==> config.mk <==
export PLATFORM = ihp-sg13g2
export DESIGN_NAME = uart_rx_byte
export DESIGN_NICKNAME = d
export VERILOG_FILES = /design/src/rtl/stopwatch_pkg.sv /design/src/rtl/sync_bit.sv /design/src/rtl/uart_rx_byte.sv
export SDC_FILE = /design/constraint.sdc
export NUM_CORES = 1
export LEC_CHECK = 0
export BUFFER_PORTS_ARGS = -buffer_cell sg13g2_buf_2
export CAP_MARGIN = 15
export CORE_AREA = 18 18 141 107
export DETAILED_ROUTE_END_ITERATION = 12
export DIE_AREA = 0 0 159 125
export SKIP_CTS_REPAIR_TIMING = 1
export SYNTH_ARGS = -nofsm -noshare
export SYNTH_HDL_FRONTEND = slang
export SYNTH_SLANG_ARGS = --single-unit
==> constraint.sdc <==
create_clock -name clk -period 1.5 [get_ports clk]
set_input_delay 0.15 -clock clk [delete_from_list [all_inputs] [get_ports clk]]
set_output_delay 0.15 -clock clk [all_outputs]
set_load 0.03 [all_outputs]
==> src/rtl/stopwatch_pkg.sv <==
// Shared constants and types for the stopwatch serial interface.
// Holds the board clock and line rate, the derived bit period and the
// receiver state encoding used by uart_rx_byte.
package stopwatch_pkg;

    // Board oscillator frequency and host serial line rate.
    localparam int CLK_HZ = 100_000_000;
    localparam int BAUD   = 115200;

    // Whole clk cycles per serial bit, truncated.
    // 100 MHz / 115200 gives 868, which keeps the bit timing error well under 1 %.
    function automatic int clksPerBit(input int clkHz, input int baud);
        return clkHz / baud;
    endfunction

    // Receiver states.
    // BREAK covers a line that is still low after a bad stop bit, so a
    // held-low line can report only one framing error.
    typedef enum logic [2:0] {
        IDLE,
        START,
        DATA,
        STOP,
        BREAK
    } rxState_e;

endpackage

==> src/rtl/sync_bit.sv <==
// N-flop synchroniser for a single asynchronous input.
// Every stage resets to 1, the idle level of the serial line and of the
// active-low inputs it guards, so reset never looks like an input edge.
module sync_bit #(
    parameter int STAGES = 2
) (
    input  logic clk,
    input  logic rst,
    input  logic i_d,
    output logic o_q
);

    logic [STAGES-1:0] r_sync;

    // Shift the raw input through the chain; only the last stage is used downstream.
    always_ff @(posedge clk) begin
        if (rst) begin
            r_sync <= '1;
        end else begin
            r_sync <= {r_sync[STAGES-2:0], i_d};
        end
    end

    assign o_q = r_sync[STAGES-1];

endmodule

==> src/rtl/uart_rx_byte.sv <==
// 8N1 UART receiver for the board RsRx line.
// The serial line is synchronised, then framed by a single state machine
// driven by a baud counter. Each good byte goes into a one-entry
// valid/ready holding register. A stop bit sampled low gives a one-cycle
// frame_err. A good byte that arrives while the holding register is full
// is dropped and sets the sticky overrun flag.
module uart_rx_byte
    import stopwatch_pkg::*;
#(
    parameter int CLKS_PER_BIT = clksPerBit(CLK_HZ, BAUD),
    parameter int SYNC_STAGES  = 2
) (
    input  logic       clk,
    input  logic       rst,
    input  logic       RsRx,
    output logic [7:0] rx_data,
    output logic       rx_valid,
    input  logic       rx_ready,
    output logic       frame_err,
    output logic       overrun,
    output logic       busy
);

    localparam int CW = $clog2(CLKS_PER_BIT);
    localparam logic [CW-1:0] MID_CNT  = CW'((CLKS_PER_BIT - 1) / 2);
    localparam logic [CW-1:0] LAST_CNT = CW'(CLKS_PER_BIT - 1);

    rxState_e      r_state;
    logic [CW-1:0] r_baudCnt;
    logic [2:0]    r_bitIdx;
    logic [7:0]    r_shift;
    logic          r_deliver;
    logic          r_frameErr;
    logic [7:0]    r_data;
    logic          r_valid;
    logic          r_overrun;

    logic          w_rxs;
    logic          w_midBit;
    logic          w_bitEnd;
    logic          w_handshake;

    sync_bit #(
        .STAGES (SYNC_STAGES)
    ) u_rxSync (
        .clk (clk),
        .rst (rst),
        .i_d (RsRx),
        .o_q (w_rxs)
    );

    assign w_midBit    = (r_baudCnt == MID_CNT);
    assign w_bitEnd    = (r_baudCnt == LAST_CNT);
    assign w_handshake = r_valid && rx_ready;

    // Frame the synchronised line.
    // START waits half a bit so that every later sample, taken a whole bit
    // period apart, lands near the centre of a data bit.
    // A good stop bit raises r_deliver for one cycle, and the holding
    // register takes the byte on the following edge.
    always_ff @(posedge clk) begin
        if (rst) begin
            r_state    <= IDLE;
            r_baudCnt  <= '0;
            r_bitIdx   <= '0;
            r_shift    <= '0;
            r_deliver  <= 1'b0;
            r_frameErr <= 1'b0;
        end else begin
            r_deliver  <= 1'b0;
            r_frameErr <= 1'b0;
            case (r_state)
                IDLE: begin
                    r_baudCnt <= '0;
                    if (!w_rxs) begin
                        r_state <= START;
                    end
                end
                START: begin
                    if (w_midBit) begin
                        r_baudCnt <= '0;
                        r_bitIdx  <= '0;
                        r_state   <= w_rxs ? IDLE : DATA;
                    end else begin
                        r_baudCnt <= r_baudCnt + 1'b1;
                    end
                end
                DATA: begin
                    if (w_bitEnd) begin
                        r_baudCnt          <= '0;
                        r_shift[r_bitIdx]  <= w_rxs;
                        if (r_bitIdx == 3'd7) begin
                            r_state <= STOP;
                        end else begin
                            r_bitIdx <= r_bitIdx + 3'd1;
                        end
                    end else begin
                        r_baudCnt <= r_baudCnt + 1'b1;
                    end
                end
                STOP: begin
                    if (w_bitEnd) begin
                        r_baudCnt <= '0;
                        if (w_rxs) begin
                            r_deliver <= 1'b1;
                            r_state   <= IDLE;
                        end else begin
                            r_frameErr <= 1'b1;
                            r_state    <= BREAK;
                        end
                    end else begin
                        r_baudCnt <= r_baudCnt + 1'b1;
                    end
                end
                BREAK: begin
                    if (!w_rxs) begin
                        r_baudCnt <= '0;
                    end else if (w_bitEnd) begin
                        r_baudCnt <= '0;
                        r_state   <= IDLE;
                    end else begin
                        r_baudCnt <= r_baudCnt + 1'b1;
                    end
                end
                default: begin
                    r_state   <= IDLE;
                    r_baudCnt <= '0;
                end
            endcase
        end
    end

    // One-entry holding register.
    // A byte delivered in the same cycle as a handshake replaces the byte
    // being taken, so rx_valid stays high.
    // overrun is set only when a byte is dropped, and it clears on the next
    // accepted handshake.
    always_ff @(posedge clk) begin
        if (rst) begin
            r_data    <= 8'h00;
            r_valid   <= 1'b0;
            r_overrun <= 1'b0;
        end else begin
            if (r_deliver && (!r_valid || w_handshake)) begin
                r_data  <= r_shift;
                r_valid <= 1'b1;
            end else if (w_handshake) begin
                r_valid <= 1'b0;
            end

            if (r_deliver && r_valid && !rx_ready) begin
                r_overrun <= 1'b1;
            end else if (w_handshake) begin
                r_overrun <= 1'b0;
            end
        end
    end

    assign rx_data   = r_data;
    assign rx_valid  = r_valid;
    assign frame_err = r_frameErr;
    assign overrun   = r_overrun;
    assign busy      = (r_state != IDLE);

endmodule

After elaboration in Yosys (flattened, before gate mapping)

Index checks and enable logic that the tools add are counted.

Register bits: 38
Output and inout bits: 12
Word-level logic and storage cells: 75
Input bits: 4

$add $sub $neg: 2
Equal/unequal tests: 15
Bitwise logic cells: 2
Reductions and logical operators: 18
Muxes and demuxes: 26
Magnitude comparators: 2

Operators with widths:

| kind                                                       | count |
|---|---|
| two-way mux 3 bit                                          | 11 |
| two-way mux 10 bit                                         | 3 |
| one-hot mux 10 bit (3 select lines)                        | 1 |
| one-hot mux 3 bit (5 select lines)                         | 1 |
| inequality test 2 bit, second input constant               | 7 |
| adder 10 x 1 -> 10 bit, second input constant              | 1 |
| equality test 10 bit, second input constant                | 1 |
| equality test 10 x 9 -> 1 bit, second input constant       | 1 |
| bitwise mux 8 bit                                          | 1 |
| AND reduction 7 bit                                        | 1 |
| equality test 3 x 2 -> 1 bit, second input constant        | 2 |
| equality test 3 bit, second input constant                 | 2 |
| two-way mux 1 bit                                          | 6 |
| one-hot mux 3 bit (2 select lines)                         | 1 |
| nonzero test 2 bit                                         | 3 |
| logical AND 1 bit                                          | 5 |
| less-than comparator 3 x 4 -> 1 bit, second input constant | 1 |
| AND reduction 4 bit                                        | 1 |
| adder 3 x 1 -> 3 bit, second input constant                | 1 |
| demux 1 bit (select 3 bit)                                 | 1 |
| equality test 3 x 1 -> 1 bit, second input constant        | 1 |
| >= comparator 3 x 1 -> 1 bit, second input constant        | 1 |
| zero test 3 bit                                            | 1 |
| nonzero test 3 bit                                         | 1 |
| 8 further kinds                                            | 10 |

Longest topological paths before layout

Gate-level depths: netlist of the first run.

Word-level depth: 5
Mapped depth: 6
Gate-level depth less buffers: 5

Modules after synthesis

A second synthesis of the first run with hierarchy kept.

Cell total of the unflattened synthesis: 208
Area, all modules: 3579.7 µm²

By module, submodules not included:

| module       | instances | area an instance (µm²) | seq. area each (µm²) | cells an instance |
|---|---|---|---|---|
| uart_rx_byte | 1         | 3456.4                 | 1763.6               | 203 |
| sync_bit     | 1         | 123.4                  | 98.0                 | 5 |

Worst setup path after synthesis of the first run

No wires, ideal clock.

Path type: flip-flop to flip-flop
Start: register r_baudCnt[9]
End: register r_state[0]
Data required time: 1.378 ns
Cell stages (with the launch flop): 7
Period minus slack after synthesis: 1.116 ns
Slack: 0.384 ns
Arrival: 0.995 ns
Cells stage by stage: dfrbpq_1 -> nor2b_2 -> and4_1 -> buf_4 -> a21oi_2 -> nor4_2 -> mux2_1

Word-level cells in the longest chain between the ends: 3
Elaborated cells between the ends (all ways): 7

Ends and longest elaborated chain:

| element                                                                      | line                                   | RTL |
|---|---|---|
| start, declared                                                              | uart_rx_byte.sv:29                     | `logic [CW-1:0] r_baudCnt;` |
| start signal, assigned                                                       | uart_rx_byte.sv:85                     | `r_baudCnt <= r_baudCnt + 1'b1;` |
| start signal, assigned                                                       | uart_rx_byte.sv:98                     | `r_baudCnt <= r_baudCnt + 1'b1;` |
| start signal, assigned                                                       | uart_rx_byte.sv:112                    | `r_baudCnt <= r_baudCnt + 1'b1;` |
| equality test 10 bit / equality test 10 x 9 -> 1 bit (equally long branches) | uart_rx_byte.sv:53, uart_rx_byte.sv:52 |  |
| inequality test 2 bit (no line)                                              | -                                      |  |
| AND reduction 7 bit (no line) *                                              | -                                      |  |
| end signal, assigned                                                         | uart_rx_byte.sv:83                     | `r_state <= w_rxs ? IDLE : DATA;` |
| end, declared                                                                | uart_rx_byte.sv:28                     | `rxState_e r_state;` |

Every way passes the cells marked *; elsewhere a longest branch is shown, timed or not.
A chain may end at the register's enable or synchronous reset.

Worst setup path after layout of the first run

Start: register r_baudCnt[6]
End: register r_shift[2]

Word-level cells in the longest chain between the ends: 2

Ends and longest elaborated chain:

| element                       | line               | RTL |
|---|---|---|
| equality test 10 bit          | uart_rx_byte.sv:53 | `assign w_bitEnd = (r_baudCnt == LAST_CNT);` |
| AND reduction 2 bit (no line) | -                  |  |
| end signal, assigned by index | uart_rx_byte.sv:91 | `r_shift[r_bitIdx] <= w_rxs;` |
| end, declared                 | uart_rx_byte.sv:31 | `logic [7:0] r_shift;` |

No other way between the ends.

==> results by group, run 1 <==
Placement
  • Worst slack, placed: about 0.18 ns
  • Dpl hpwl: 4.48 mm
  • RePlAce Congestion: 0.465
  • Port Buf Inserts: 15

Die
  • Die H: 125 um
  • Rows: 23
  • TAP cells: 0
  • Chip Width: 159 um
  • Starting Density: 33.9%
  • Die area: between 15000 and 20000 um2
  • # IOs: 16
  • Core area: 10600 um2

Clock network
  • Worst-Skew Late Latency: 0.23 ns
  • H-Tree Depth: 3
  • Clock transition at the registers of the reported paths: 0.04 ns
  • CTS tree: built
  • Clock Path Buffers: 2
  • Cts bufs inserted: 9
  • Root Buffer: buf_4
  • CTS Sinks: 38

Routing
  • Post-DR vias/cell: between 5 and 6
  • Metal3 WL post-DR: 2.87 mm
  • Routed wire per std cell: about 21 um
  • Metal4 wire len: 82 um
  • DRC: 0
  • Routed Antenna Nets: 0
  • Pre-antenna DRT Iters: 6
  • Routed wire length: between 5 and 6 mm
  • WL Metal2: 2.77 mm
  • Via count: 1544
  • 1st-iter DRT viols: 46

Timing
  • Actual slew at the worst max-slew pin: 0.279 ns
  • Final hold violation count: 0
  • Setup Viol. Count Final: 0
  • Pins Over Slew Limit: 0
  • Max-slew headroom: 88.9%
  • Final period utilization: 90.3%
  • Pins over their fanout limit: 0
  • Setup tns final: 0 ns
  • Worst Skew: 0.00129 ns
  • Hold_ws: between 0.08 and 0.09 ns
  • Period minus WS final: 1.35 ns
  • Fmax: 738 MHz
  • Worst setup margin: 0.145 ns
  • RSZ-0062 raised after global routing: false

Synth
  • Syn Inst Count: 210
  • Mean post-synth cell area: 17.2 um2
  • Cell taking the most area after synthesis: dfrbpq_1
  • Synth Register Bits: 38
  • Top-area cell type share of the netlist area: between 50% and 60%
  • Sequential area share after synthesis: 51.6%
  • YS warnings: 1
  • Synth area leaders: dfrbpq_1, nand2_1, mux2_1, a21oi_1, nor4_1
  • Post-synthesis cell type count: 34
  • Syn Std Cell Area: 3610 um2
  • Main synth FF type: dfrbpq_1

Global routing
  • Largest net degree at the start of global routing: 9
  • First-pass GRT wire length: 9.40 mm
  • Vias in the first global route: 1594
  • Gr usage total: under 10%
  • GRT Residual Overflow: 0
  • Initial antenna violation count: 0

Cells and area
  • Synthesis-to-layout area growth: 14.9%
  • Nets: 278
  • Layout cell share with drive strength beyond 1: 13.5%
  • Fillcell total: 669
  • Antenna diodes: 0
  • Commonest non-fill, non-tap cells in the layout: dfrbpq_1, tiehi, nand2_1

Run
  • Maxcap violations: 0

Power and ir drop
  • Peak supply drop: ~0.0054 V
  • PwrDens: 493 nW/um2
  • Cell leakage power: 420 nW

Setup path
  • Worst Setup Path Type: reg2reg
  • Worst Setup End Kind: register
  • Worst Setup Start Kind: register
  • CP arrival: 1.47 ns
  • Critical Path RT: around 1.6 ns
  • Worst-path fanout max: 8

Min path
  • Hold Crit Class: in2reg

Outcome
  • Status: complete, no violations
## metrics by stage
step,instances,util [%],cell area [um2],power [mW]
2_1_floorplan,247,-,3870,1.56
3_3_place_gp,263,37.6,4000,1.60
3_5_place_dp,263,37.6,4000,1.61
4_1_cts,274,38.9,4140,2.06
5_1_grt,274,38.9,4140,2.12
6_report,274,38.9,4140,2.04
## registers in the layout (all words and copies together), names as in the netlist
name	count
frame_err	1
overrun	1
r_baudCnt	10
r_bitIdx	3
r_deliver	1
r_shift	8
r_state	3
rx_data	8
rx_valid	1
u_rxSync.r_sync	2
## synth_stat cells, types with 3 or more instances
cell,count
nor4_2,3
or2_1,4
o21ai_1,9
nor2b_1,4
nor3_1,4
a22oi_1,3
nand2b_1,6
nor2_1,12
dfrbpq_1,38
nand3_1,5
nand2_1,30
buf_1,4
xnor2_1,7
nand3b_1,3
inv_1,6
nor2b_2,3
nor4_1,11
a21oi_1,17
mux2_1,10
and4_1,3
and2_1,10
## routing by layer
metal	track usage (%)	up-vias	share of wire, %
Metal5	0	-	0
Metal4	0	0	1.4
Metal3	7.55	19	50
Metal2	9.47	678	48
Metal1	-	847	-
## final timing paths
path                            slack, ns                from  cells past startpoint                  to
worst max register to register       0.15        r_baudCnt[6]                      6          r_shift[2]
worst min-delay path                 0.09                RsRx                      2  u_rxSync.r_sync[0]
worst max-delay path                 0.15        r_baudCnt[6]                      6          r_shift[2]
worst min register to register       0.28  u_rxSync.r_sync[0]                      1  u_rxSync.r_sync[1]
## logic make-up (layout without fill, tap and decap cells)
| logic type | after synthesis | after routing | share of synthesized area (%) |
|---|---|---|---|
| buffers and inverters | 15 | 42 | 3.22 |
| AND/OR/NAND/NOR | 106 | 106 | 28.0 |
| XOR/XNOR | 8 | 8 | 3.22 |
| other | 1 | 38 | 0.201 |
| multiplexers | 10 | 10 | 5.03 |
| flip-flops | 38 | 38 | 51.6 |
| AO/OA/AOI/OAI | 32 | 32 | 8.65 |
## worst max-delay path, cell delays in order (launching register included)
cell and delay [ns]:
dfrbpq_1 0.23, nor2b_2 0.14, nand4_1 0.14, buf_1 0.18, nor4_1 0.26, mux2_1 0.22
and2_1 0.08
## area by class of cell
| class | instances | area [um2] | area share (%) |
|---|---|---|---|
| inverters | 7 | 39.9 | 0.964 |
| repair buffers | 24 | 203 | 4.91 |
| flip-flops and latches | 38 | 1860 | 44.9 |
| clock buffers | 9 | 131 | 3.15 |
| multi-input cells | 156 | 1620 | 39.1 |
| tie cells | 38 | 276 | 6.66 |
| clock inverters | 2 | 10.9 | 0.263 |
## power by group
group | total (mW) | switching [mW] | internal (mW)
Sequential | 1.40 | 0.0179 | 1.39
Combinational | 0.191 | 0.116 | 0.0748
Clock | 0.445 | 0.221 | 0.223
(Power assumes the default switching activity.)
==> run 2: changes to the inputs <==
--- a/config.mk
+++ b/config.mk
@@ -7,9 +7,9 @@
 export LEC_CHECK = 0
 export BUFFER_PORTS_ARGS = -buffer_cell sg13g2_buf_2
 export CAP_MARGIN = 15
-export CORE_AREA = 18 18 141 107
+export CORE_AREA = 18 18 110 136
 export DETAILED_ROUTE_END_ITERATION = 12
-export DIE_AREA = 0 0 159 125
+export DIE_AREA = 0 0 128 154
 export SKIP_CTS_REPAIR_TIMING = 1
 export SYNTH_ARGS = -nofsm -noshare
 export SYNTH_HDL_FRONTEND = slang
==> run 2 against run 1 <==
Against the previous run: non-clock buffer count is 1 higher; highest routed layer unchanged; core utilization rose by 0.99 points; combinational power fell by 2%; global-route usage about the same; clock power about the same; final cell count is 0.36% higher; register-to-register slack gained 0.08 ns; largest power group unchanged; via count shrank 1.7%.
==> results by group, run 2 (synthesized netlist as in run 1, its figures left out) <==
Global routing
  • First-pass GRT wire length: 9.09 mm (-3.3%)
  • Largest net degree at the start of global routing: 9 (unchanged)
  • Initial antenna violation count: 0 (unchanged)
  • Vias in the first global route: 1511 (-5.2%)
  • GRT Residual Overflow: 0 (unchanged)
  • Gr usage total: 4.19% (-0.016 points)

Setup path
  • Critical Path Start: r_baudCnt[9]
  • Cell Chain, Critical Path: nor2b_2 > nand4_1 > buf_1 > nor4_1 > mux2_1 > and2_1
  • Worst Path Buf+Inv: 1 (unchanged)
  • Critical Path RT: 1.62 ns (about the same)
  • R2r worst-path depth: 6 (unchanged)
  • Worst Setup End Kind: register
  • Worst Setup Path Type: reg2reg
  • Crit path to: r_shift[3]
  • CP peak stage delay: 0.26 ns (about the same)
  • CP arrival: 1.39 ns (-0.08 ns)
  • Worst flop-to-flop path startpoint: r_baudCnt[9]
  • Worst Setup Start Kind: register
  • R2R setup slack: 0.23 ns (+0.08 ns)
  • Reg-to-Reg End: r_shift[3]
  • Worst-path fanout max: 8 (unchanged)
  • Crit-path leading delay family: simple AND/OR/NAND/NOR gates
  • CP max stage cell: nor4_1
  • Levels on crit path: 6 (unchanged)

Die
  • Starting Density: 34.7% (+0.80 points)
  • TAP cells: 0 (unchanged)
  • Core area: 10400 um2 (-2.3%)
  • Die area: 19700 um2 (-0.82%)
  • Die H: 154 um (+23%)
  • Chip Width: 128 um (-19%)
  • Rows: 30 (+30%)
  • # IOs: 16 (unchanged)

Clock network
  • CTS Sinks: 38 (unchanged)
  • CTS tree: built
  • Root Buffer: buf_4
  • Clock transition at the registers of the reported paths: 0.04 ns (about the same)
  • Cts bufs inserted: 9 (unchanged)
  • H-Tree Depth: 3 (unchanged)
  • Clock Path Buffers: 2 (unchanged)
  • Worst-Skew Late Latency: 0.23 ns (about the same)

Cells and area
  • Commonest non-fill, non-tap cells in the layout: dfrbpq_1, tiehi, nand2_1
  • Synthesis-to-layout area growth: 15.1%
  • Finished Layout Cells: 275 (+0.36%)
  • Nets: 279 (+0.36%)
  • Max reg flops: 10 (unchanged)
  • Top reg by flops: r_baudCnt
  • Layout cell share with drive strength beyond 1: 13.5% (-0.049 points)
  • Post-layout instance area: 4150 um2 (+0.18%)
  • Fillcell total: 670 (+0.15%)
  • Antenna diodes: 0 (unchanged)

Power and ir drop
  • PwrDens: 491 nW/um2 (-0.37%)
  • Peak supply drop: 0.00399 V (-26%)
  • Cell leakage power: 398 nW (-5.1%)
  • Final Power: 2.04 mW (-0.20%)

Routing
  • DRC: 0 (unchanged)
  • 1st-iter DRT viols: 120 (+160%)
  • Routed wire per std cell: 19.8 um (-5.1%)
  • Post-DR vias/cell: 5.52 (-2.0%)
  • Via count: 1518 (-1.7%)
  • Routed wire length: 5.45 mm (-4.8%)
  • Routed Antenna Nets: 0 (unchanged)
  • Pre-antenna DRT Iters: 4 (-2)

Placement
  • Port Buf Inserts: 15 (unchanged)
  • Dpl hpwl: 4.27 mm (-4.8%)
  • RePlAce Congestion: 0.446 (-4.1%)
  • Cells after DPL: 264 (+0.38%)
  • Area post-placement: 4010 um2 (+0.18%)

Timing
  • Pins Over Slew Limit: 0 (unchanged)
  • Hold_ws: 0.0841 ns (-0.00152 ns)
  • Actual slew at the worst max-slew pin: 0.253 ns (-0.0257 ns)
  • RSZ-0062 raised after global routing: false
  • Final hold violation count: 0 (unchanged)
  • Setup Viol. Count Final: 0 (unchanged)
  • Fmax: 785 MHz (+6.3%)
  • Worst Skew: 0.00236 ns (+0.00108 ns)
  • Period minus WS final: 1.27 ns (-0.0802 ns)
  • Pins over their fanout limit: 0 (unchanged)
  • Max-slew headroom: 89.9% (+1.0 points)
  • Final period utilization: 85.0% (-5.3 points)
  • Setup tns final: 0 ns (unchanged)

Run
  • Maxcap violations: 0 (unchanged)

Min path
  • Hold_sp: RsRx
  • Hold Crit Class: in2reg

Outcome
  • Status: complete, no violations
==> run 2: cell types whose count changed in the layout (fill, tap and decap cells not counted) <==
cell / before / now
buf_1: 8 / 9
==> run 2: report_power, final <==
part	internal [mW]	switching (mW)	total (mW)
registers	1.39	0.0163	1.40
clock network	0.223	0.223	0.446
logic	0.0750	0.112	0.187
==> run 2: cell type report <==
| type | instances | area [um2] | share of cell area (%) |
|---|---|---|---|
| Inverter | 7 | 39.9 | 0.962 |
| Tie cell | 38 | 276 | 6.65 |
| Multi-Input combinational cell | 156 | 1620 | 39.0 |
| Timing Repair Buffer | 25 | 210 | 5.07 |
| Sequential cell | 38 | 1860 | 44.9 |
| Clock inverter | 2 | 10.9 | 0.262 |
| Clock buffer | 9 | 131 | 3.15 |
==> run 2: how the worst min path moves through the flow <==
stage                                    end  slack, ns  cells past startpoint
after floorplan           u_rxSync.r_sync[0]       0.26                      1
after global placement               overrun       0.27                      2
after detailed placement  u_rxSync.r_sync[1]       0.28                      1
after CTS                 u_rxSync.r_sync[0]       0.08                      2
after global routing      u_rxSync.r_sync[0]       0.07                      2
final                     u_rxSync.r_sync[0]       0.08                      2
==> run 2: through the flow <==
step / utilization (%) / worst slack (ns)
finish: 39.9 / 0.226
global route: 39.9 / 0.113
CTS: 39.9 / 0.213
detailed placement: 38.6 / 0.222
global placement: 38.6 / 0.262
floorplan: - / 0.384
==> run 2: metal layers <==
metal	track usage, %	up-vias	routed length [um]
Metal2	11.3	656	3270
Metal3	6.03	16	2140
Metal4	0	0	42
Metal1	-	846	-
Metal5	0	-	0
==> run 3: changes to the inputs <==
--- a/config.mk
+++ b/config.mk
@@ -5,11 +5,12 @@
 export SDC_FILE = /design/constraint.sdc
 export NUM_CORES = 1
 export LEC_CHECK = 0
+export ABC_AREA = 1
 export BUFFER_PORTS_ARGS = -buffer_cell sg13g2_buf_2
 export CAP_MARGIN = 15
-export CORE_AREA = 18 18 110 136
+export CORE_AREA = 18 18 111 137
 export DETAILED_ROUTE_END_ITERATION = 12
-export DIE_AREA = 0 0 128 154
+export DIE_AREA = 0 0 129 155
 export SKIP_CTS_REPAIR_TIMING = 1
 export SYNTH_ARGS = -nofsm -noshare
 export SYNTH_HDL_FRONTEND = slang
==> constraint.sdc (replaced) <==
create_clock -name clk -period 1.28 [get_ports clk]
set_input_delay 0.128 -clock clk [delete_from_list [all_inputs] [get_ports clk]]
set_output_delay 0.128 -clock clk [all_outputs]
set_load 0.03 [all_outputs]
==> run 3 against run 2 <==
Against the previous run: fmax grew 10%; first-iteration DRC count fell by 43%; area after synthesis is 1.1% higher; clock skew increased by 0.0055 ns; register-to-register slack got worse by 0.10 ns; die area up 1.4%; cell area up 2.1%; via count rose by 5.9%; count of clock-buffer cells in the layout unchanged; routed wire length is 0.48% higher; worst setup slack got worse by 0.10 ns; sequential share of layout area is 0.92 points lower.
==> results by group, run 3 <==
Timing
  • Period minus WS final: 1.15 ns (-0.120 ns)
  • Final hold violation count: 0 (unchanged)
  • Pins Over Slew Limit: 0 (unchanged)
  • Setup Viol. Count Final: 0 (unchanged)
  • Worst Skew: 0.00783 ns (+0.00547 ns)
  • Final period utilization: 90.2% (+5.2 points)
  • Actual slew at the worst max-slew pin: 0.254 ns (+0.000676 ns)
  • Max-slew headroom: 89.9% (about the same)
  • RSZ-0062 raised after global routing: false
  • Pins over their fanout limit: 0 (unchanged)
  • Hold_ws: 0.0639 ns (-0.0202 ns)
  • Fmax: 867 MHz (+10%)
  • Setup tns final: 0 ns (unchanged)

Outcome
  • Status: complete, no violations

Global routing
  • Gr usage total: 4.10% (-0.090 points)
  • Largest net degree at the start of global routing: 9 (unchanged)
  • Vias in the first global route: 1646 (+8.9%)
  • Initial antenna violation count: 0 (unchanged)
  • GRT Residual Overflow: 0 (unchanged)
  • First-pass GRT wire length: 9.19 mm (+1.2%)

Power and ir drop
  • Peak supply drop: 0.00435 V (+8.9%)
  • PwrDens: 652 nW/um2 (+33%)
  • Final Power: 2.76 mW (+36%)
  • Cell leakage power: 423 nW (+6.2%)

Routing
  • 1st-iter DRT viols: 69 (-43%)
  • Post-DR vias/cell: 5.01 (-9.3%)
  • DRC: 0 (unchanged)
  • Routed Antenna Nets: 0 (unchanged)
  • Pre-antenna DRT Iters: 4 (unchanged)
  • Metal4 wire len: 103 um (+150%)
  • Via count: 1608 (+5.9%)
  • Routed wire length: 5.47 mm (+0.48%)
  • Routed wire per std cell: 17.0 um (-14%)
  • Metal3 WL post-DR: 2.23 mm (+4.1%)
  • WL Metal2: 3.14 mm (-3.8%)

Placement
  • RePlAce Congestion: 0.436 (-2.3%)
  • Dpl hpwl: 4.28 mm (+0.34%)
  • Port Buf Inserts: 15 (unchanged)
  • Area post-placement: 4080 um2 (+1.7%)

Die
  • Die area: 20000 um2 (+1.4%)
  • Die H: 155 um (+0.65%)
  • TAP cells: 0 (unchanged)
  • Chip Width: 129 um (+0.78%)
  • Core area: 10900 um2 (+4.4%)
  • Rows: 31 (+3.3%)
  • Starting Density: 33.6% (-1.1 points)
  • # IOs: 16 (unchanged)

Synth
  • YS warnings: 1 (unchanged)
  • Synth Register Bits: 38 (unchanged)
  • Cell taking the most area after synthesis: dfrbpq_1
  • Most common cell in the netlist: dfrbpq_1
  • Syn Std Cell Area: 3640 um2 (+1.1%)
  • Synth area leaders: dfrbpq_1, nand2_1, nor2_1, a21oi_1, inv_1
  • Synth top cells by count: dfrbpq_1, nand2_1, inv_1, nor2_1, a21oi_1
  • Post-synthesis cell type count: 25 (-26%)
  • Top-area cell type share of the netlist area: 51.1% (-0.54 points)
  • Main synth FF type: dfrbpq_1
  • Syn Inst Count: 253 (+20%)
  • Mean post-synth cell area: 14.4 um2 (-16%)
  • Sequential area share after synthesis: 51.1% (-0.54 points)

Clock network
  • CTS tree: built
  • H-Tree Depth: 3 (unchanged)
  • Clock Path Buffers: 2 (unchanged)
  • Cts bufs inserted: 9 (unchanged)
  • Root Buffer: buf_4
  • Worst-Skew Late Latency: 0.23 ns (about the same)
  • CTS Sinks: 38 (unchanged)
  • Clock transition at the registers of the reported paths: 0.04 ns (about the same)

Min path
  • Hold Crit Class: in2reg

Cells and area
  • Antenna diodes: 0 (unchanged)
  • Sequential cell area: 1860 um2 (unchanged)
  • Layout cell share with drive strength beyond 1: 16.5% (+3.1 points)
  • Fillcell total: 704 (+5.1%)
  • Nets: 325 (+16%)
  • Max reg flops: 10 (unchanged)
  • Post-layout instance area: 4240 um2 (+2.1%)
  • Area of the multi-input gates: 1530 um2 (-5.4%)
  • Top reg by flops: r_baudCnt
  • Commonest non-fill, non-tap cells in the layout: dfrbpq_1, tiehi, nand2_1
  • Synthesis-to-layout area growth: 16.3%

Run
  • Maxcap violations: 0 (unchanged)

Setup path
  • CP arrival: 1.24 ns (-0.15 ns)
  • Worst Setup End Kind: register
  • Worst Setup Path Type: reg2reg
  • Critical Path RT: 1.37 ns (-0.25 ns)
  • Worst Setup Start Kind: register
  • Worst-path fanout max: 5 (-3)
==> run 3: cell count changes after synthesis, sizes merged, moves of 4 or more <==
| cell | previous run | this run |
|---|---|---|
| nor2 | 13 | 39 |
| nor3 | 5 | 12 |
| and2 | 10 | 2 |
| xnor2 | 7 | 3 |
| nand3 | 5 | 12 |
| inv | 7 | 38 |
| or2 | 4 | 0 |
| nor4 | 14 | 2 |
| a21oi | 19 | 23 |
| mux2 | 10 | 0 |
| nand2 | 30 | 43 |
| o21ai | 9 | 19 |
| buf | 8 | 4 |
==> run 3: per-layer routing <==
metal | up-vias | share of wire [%] | track usage (%)
Metal5 | - | 0 | 0
Metal4 | 0 | 1.9 | 0.116
Metal3 | 17 | 41 | 6.16
Metal2 | 660 | 57 | 10.6
Metal1 | 931 | - | -
==> run 3: cells by family after synthesis <==
kind of cell / share of synthesized area [%]
simple gates: 29.9
flops: 51.1
other cells: 0.199
xor+xnor: 1.20
buf+inv: 6.72
compound gates: 10.9
==> run 3: final cells by class <==
class	instances	share of cell area, %
flip-flops and latches	38	43.9
multi-input cells	172	36.2
tie cells	38	6.51
inverters	38	5.05
repair buffers	24	4.97
clock buffers	9	3.08
clock inverters	2	0.257
==> run 3: where the power goes <==
group / total [mW] / internal, mW / switching [mW]
sequential: 1.69 / 1.66 / 0.0292
combinational: 0.543 / 0.183 / 0.360
clock: 0.530 / 0.262 / 0.268
total: 2.76 / 2.10 / 0.657
==> run 3: worst max-delay path, stage by stage (launching register included) <==
cell and delay [ns]:
dfrbpq_1 0.24, inv_1 0.07, nor3_1 0.17, nand2_1 0.08
o21ai_1 0.10, nand2_1 0.11, nand2_1 0.05, nand2_1 0.11
nor3_1 0.10
==> run 3: stage by stage <==
stage                     worst slack (ns)  utilization, %  cells
after floorplan                      0.278               -    290
after global placement               0.156            37.6    309
after detailed placement             0.143            37.6    309
after CTS                            0.116            38.9    320
after global routing               0.00888            39.0    321
final                                0.126            39.0    321
==> run 3: path summary, 6_finish.rpt <==
kind	start	endpoint	slack (ns)	cells past startpoint
setup / recovery	r_state[2]	r_baudCnt[2]	0.13	8
setup reg to reg	r_state[2]	r_baudCnt[2]	0.13	8
hold reg to reg	u_rxSync.r_sync[0]	u_rxSync.r_sync[1]	0.27	1
hold / removal	rst	r_state[2]	0.06	2
